`src/rtl/mcp_fetch_regs.sv`:
```
// mcp_fetch_regs
//   Architectural state registers for the multicycle MIPS datapath: PC,
//   instruction register (IR), memory data register (MDR) and ALUOut, together
//   with the next-PC mux and the memory address mux. It also counts IR loads
//   (instret) and keeps a sticky flag for misaligned PC writes.
//
// Ports
//   clk        rising-edge clock
//   reset      asynchronous reset, active-low (0 = in reset)
//   pcen       PC write enable
//   irwrite    IR write enable (also increments instret)
//   iord       memory address select: 0 = PC, 1 = ALUOut
//   pcsrc      next-PC select: 00 aluresult, 01 aluout, 10 jump target, 11 hold
//   aluresult  combinational ALU result
//   readdata   memory read data
//   adr        memory address (combinational)
//   pc, instr, data, aluout   architectural registers
//   op, funct, rs, rt, rd, imm  combinational slices of the IR
//   instret    IR load count since reset (wraps silently)
//   misalign   sticky: a PC write with non-zero low two bits happened
module mcp_fetch_regs #(
  parameter int               WIDTH    = 32,
  parameter logic [WIDTH-1:0] RESET_PC = '0,
  parameter int               CNT_W    = 32
) (
  input  logic             clk,
  input  logic             reset,
  input  logic             pcen,
  input  logic             irwrite,
  input  logic             iord,
  input  logic [1:0]       pcsrc,
  input  logic [WIDTH-1:0] aluresult,
  input  logic [WIDTH-1:0] readdata,
  output logic [WIDTH-1:0] adr,
  output logic [WIDTH-1:0] pc,
  output logic [WIDTH-1:0] instr,
  output logic [WIDTH-1:0] data,
  output logic [WIDTH-1:0] aluout,
  output logic [5:0]       op,
  output logic [5:0]       funct,
  output logic [4:0]       rs,
  output logic [4:0]       rt,
  output logic [4:0]       rd,
  output logic [15:0]      imm,
  output logic [CNT_W-1:0] instret,
  output logic             misalign
);

  logic [WIDTH-1:0] pc_reg;
  logic [WIDTH-1:0] instr_reg;
  logic [WIDTH-1:0] data_reg;
  logic [WIDTH-1:0] aluout_reg;
  logic [CNT_W-1:0] instret_reg;
  logic             misalign_reg;

  logic [WIDTH-1:0] pcnext;
  logic [WIDTH-1:0] jump_target;

  // Jump target keeps the upper nibble of the (already incremented) PC and
  // replaces the rest with the 26-bit word index from the IR; always aligned.
  assign jump_target = {pc_reg[WIDTH-1:28], instr_reg[25:0], 2'b00};

  always_comb begin
    pcnext = pc_reg;
    case (pcsrc)
      2'b00:   pcnext = aluresult;
      2'b01:   pcnext = aluout_reg;
      2'b10:   pcnext = jump_target;
      default: pcnext = pc_reg;
    endcase
  end

  // Architectural registers. The PC always stores a word-aligned value; a
  // misaligned request is truncated and latched in the sticky flag instead.
  always_ff @(posedge clk or negedge reset) begin
    if (!reset) begin
      pc_reg       <= {RESET_PC[WIDTH-1:2], 2'b00};
      instr_reg    <= '0;
      data_reg     <= '0;
      aluout_reg   <= '0;
      instret_reg  <= '0;
      misalign_reg <= 1'b0;
    end else begin
      if (pcen) begin
        pc_reg <= {pcnext[WIDTH-1:2], 2'b00};
        if (pcnext[1:0] != 2'b00) begin
          misalign_reg <= 1'b1;
        end
      end
      if (irwrite) begin
        instr_reg   <= readdata;
        instret_reg <= instret_reg + CNT_W'(1);
      end
      // MDR and ALUOut capture every cycle; the controller decides when
      // their contents are meaningful.
      data_reg   <= readdata;
      aluout_reg <= aluresult;
    end
  end

  assign adr      = iord ? aluout_reg : pc_reg;
  assign pc       = pc_reg;
  assign instr    = instr_reg;
  assign data     = data_reg;
  assign aluout   = aluout_reg;
  assign instret  = instret_reg;
  assign misalign = misalign_reg;

  assign op    = instr_reg[31:26];
  assign rs    = instr_reg[25:21];
  assign rt    = instr_reg[20:16];
  assign rd    = instr_reg[15:11];
  assign imm   = instr_reg[15:0];
  assign funct = instr_reg[5:0];

endmodule

```
`config.mk`:
```
export PLATFORM = asap7
export DESIGN_NAME = mcp_fetch_regs
export DESIGN_NICKNAME = d
export VERILOG_FILES = /design/src/rtl/mcp_fetch_regs.sv
export SDC_FILE = /design/constraint.sdc
export NUM_CORES = 1
export LEC_CHECK = 0
export CAP_MARGIN = 20
export CORE_ASPECT_RATIO = 0.9
export CORE_MARGIN = 1
export CORE_UTILIZATION = 50
export CORNER = WC
export DETAILED_ROUTE_END_ITERATION = 8
export DONT_BUFFER_PORTS = 1
export GPL_ROUTABILITY_DRIVEN = 0
export PLACE_DENSITY = 0.68
export SYNTH_ARGS = -nofsm -noshare
export SYNTH_HDL_FRONTEND = slang
export SYNTH_SLANG_ARGS = --single-unit
```
`constraint.sdc`:
```
# times in ps, capacitances in fF
create_clock -name clk -period 1385 [get_ports clk]
set_input_delay 207.75 -clock clk [delete_from_list [all_inputs] [get_ports clk]]
set_output_delay 207.75 -clock clk [all_outputs]
set_load 2 [all_outputs]
```
After elaboration in Yosys (flattened, before gate mapping). Index checks and enable logic that the tools add are counted.

Memory bits (writable): 0. Memories kept: 0. Bits of input ports: 71. ROM bits: 0. Register bits: 159. Latch bits: 0.

Divide/modulo/power cells: 0. Bitwise operators: 1. Equal/unequal tests: 2. $add $sub $neg: 1. Multiply operators: 0. Order comparisons: 0. Reductions and logical operators: 7. Multiplexer cells: 2. Shifts and indexed selects: 0.

Operators by type and width (count): $pmux 32 s3 (1); $add 32x1->32 const B (1); $mux 32 (1); $reduce_and 2->1 (2); $reduce_bool 2->1 (2); $reduce_and 3->1 (1); $reduce_bool 3->1 (1); $eq 2x1->1 const B (1); $eq 2x2->1 const B (1); $logic_not 2->1 (1); $not 1->1 (1).

Depth between registers and ports, before layout.
Depth after elaboration: 4. Gate-level depth with buffers: 7.

Least setup slack after synthesis. No wires, ideal clock.

Path kind: in2out. Start: input iord. End: output adr[10]. Path buffers: 2. Data arrival time: 368.6 ps. Data required time: 1177.2 ps. Path slack: 808.6 ps. Stages: 4. Path through: BUFx2 > BUFx2 > NAND2x1 > OA21x2.

Cells in the longest elaborated chain, start to end: 1.

RTL lines: start: declaration (line 30) `input logic iord,`; $mux 32 (line 101) `assign adr = iord ? aluout_reg : pc_reg;`; end: declaration (line 34) `output logic [WIDTH-1:0] adr,`.

Every way passes these cells.

==> flow_summary.yaml <==
status:
  status: "finished with violations"
  violations: "slew limit"
critical_path:
  cp_num_cells: 5
  endpoint_kind: "register"
  path_class: "input pin to register"
  crit_buf_inv: 1
  worst_path_max_delay_cell: "OR5x2"
  cp_top_family: "simple AND/OR/NAND/NOR gates"
  r2r_start: "instret[4]"
  startpoint_type: "input pin"
  crit_start: "irwrite"
  worstPathRequired_ps: 1465
  reg2regPathDepth: 5
  crit_fanout: 36
  path_cells: "INVx3 > OR5x2 > OR4x1 > OR5x1 > XNOR2x1"
  arrival_ps: 611
  max_stage_delay_ps: 111
detailed_routing:
  routed_wl_mm: 2.36
  wl_m4_um: 407
  viasPerCell: 7.05
  m3_length_mm: 1.08
  drtAntennaViolNets: 0
  wl_m2_um: 725
  wl_per_cell_um: 2.48
  drt_iter0_markers: 153
  route.detailed.drc: 0
  route.vias.total: 6702
  dr.pass1.iters: 4
sta:
  fin_crit_ps: 531
  fmax_ghz: 1.88
  clock_skew_ps: 8.52
  setup_viol_count_final: 0
  holdWs_ps: 49.6
  tightest_slew_ps: 388
  hold_viol: 0
  final.setup.tns_ps: 0
  rsz0062_at_grt: "no"
  drv_slew: 58
  layout_setup_ws_ps: 854
  slew_headroom_pct: -21.3
  fin_crit_sh_pct: 38.4
floorplanning:
  die_w_um: 17.5
  start_util_pct: 50.8
  ioPinCount: 307
  fp-row-count: 51
  die-area_um2: 279
  die_h_um: 15.9
  core_um2: 213
cells_and_area:
  n_antenna_cell: 0
  syn2layout_area_growth_pct: 9.56
  multi_input_area_um2: 34.7
  drive_gt1_share_pct: 16.6
  final_cell_mix: "INVx1, DFFASRHQNx1, TIEHIx1"
  fin_cells: 951
  layout_commonest_cell: "INVx1"
  nNetsFinal: 907
  fill_cells: 1074
  final-seq-area_um2: 60.3
synthesis:
  synth_top_area_cell: "DFFASRHQNx1"
  syn_area_um2: 108
  syn_inst: 733
  ys_warn_count: 1
  yosysUniqueCellTypes: 27
  synth_async_sr_flop_share_pct: 100
  synth_ff_type: "DFFASRHQNx1"
  synth_top_area_share_pct: 55.8
  synth_area_leaders: "DFFASRHQNx1, NAND2x1, INVx1, BUFx2, AOI22x1"
  yosysSeqAreaShare_pct: 55.8
  ys_seq_elements: 159
  avgSynthCellArea_um2: 0.147
cts:
  clock-sinks: 159
  hold_buffers: 0
  cts_htree_levels: 4
  cts_tree: "built"
  cts_root_buffer: "BUFx4"
  post_cts_resized: 0
  insertion_delay_ps: 125
  clkTransAtPathRegs_ps: 26
  postCtsSetupBuffers: 0
  cts_buffers: 17
  clock_path_buffers: 2
pwr:
  peakVddDrop_mv: 0.941
  p_leak_uw: 0.896
  powerDensity_nw_per_um2: 2180
  power.total_uw: 257
place:
  place_ws_ps: 758
  placed_cells: 919
  hpwl_mm: 1.76
  io_buffers: 0
global_routing:
  grt_pass1_vias: 6268
  grt_overflow: 0
  grt_first_pass_wirelength_mm: 3.48
  grt_start_max_net_pins: 160
  track_usage_pct: 10.1
run:
  maxCapViolations: 0
worst_hold_path:
  min_path_type: "input pin to async pin"
==> synthesized netlist by cell type, types with 3 or more instances <==
cell type	n
AND2x2	38
AO21x1	38
AO32x1	26
AOI22x1	26
BUFx2	76
DFFASRHQNx1	159
INVx1	161
NAND2x1	85
NOR2x1	9
OA21x2	32
OR2x2	5
OR3x1	14
OR4x1	16
OR5x1	3
XNOR2x1	8
XNOR2x2	22
==> final timing paths <==
kind / slack [ps] / to
hold reg to reg: 83 / pc[5]
min in group clk: 54 / data[11]
setup / recovery: 854 / instret[30]
max in group asynchronous: 1195 / pc[21]
setup reg to reg: 882 / instret[29]
hold / removal: 50 / misalign
==> through the flow <==
step | utilization [%] | instance area, µm²
after floorplan | - | 115
after global placement | 52.8 | 112
after detailed placement | 52.8 | 112
after CTS | 55.6 | 118
after global routing | 55.6 | 118
final | 55.6 | 118
==> cell type report <==
class                      count  share of cell area [%]
timing repair buffer           3                   0.185
multi-input combinational    332                    29.3
tie                          161                    5.95
tap                          102                    2.51
inverter                     162                    6.03
clock inverter                11                    1.50
sequential                   159                    51.0
clock buffer                  21                    3.51
==> report_power, final <==
part	switching [µW]	internal (µW)	total (µW)
sequential	9.66	102	112
combinational	30.2	18.0	48.6
clock	44.1	52.8	97.0
==> metal layers <==
metal | vias up | GRT usage (%) | share of wire, %
M5 | 0 | 3.12 | 6.4
M4 | 190 | 6.89 | 17
M3 | 586 | 19.4 | 46
M1 | 2274 | - | -
M2 | 3652 | 20.5 | 31
M6 | 0 | 0 | 0
M7 | - | 0 | 0
==> logic make-up (layout without fill, tap and decap cells) <==
family | after synthesis | count (layout) | share of synthesized area, %
XOR/XNOR | 30 | 30 | 4.57
buffers and inverters | 240 | 197 | 11.9
AO/OA/AOI/OAI | 126 | 126 | 12.9
AND/OR/NAND/NOR | 176 | 176 | 14.7
other | 2 | 161 | 0.0810
flip-flops | 159 | 159 | 55.8
==> worst reg2reg max path: stages, from the launching register on <==
cell	delay (ps)
DFFASRHQNx1	102
OR2x2	48
OR5x2	105
OR5x1	113
OR3x1	59
XNOR2x2	45
No activity file was read; power rests on OpenSTA's default activity.
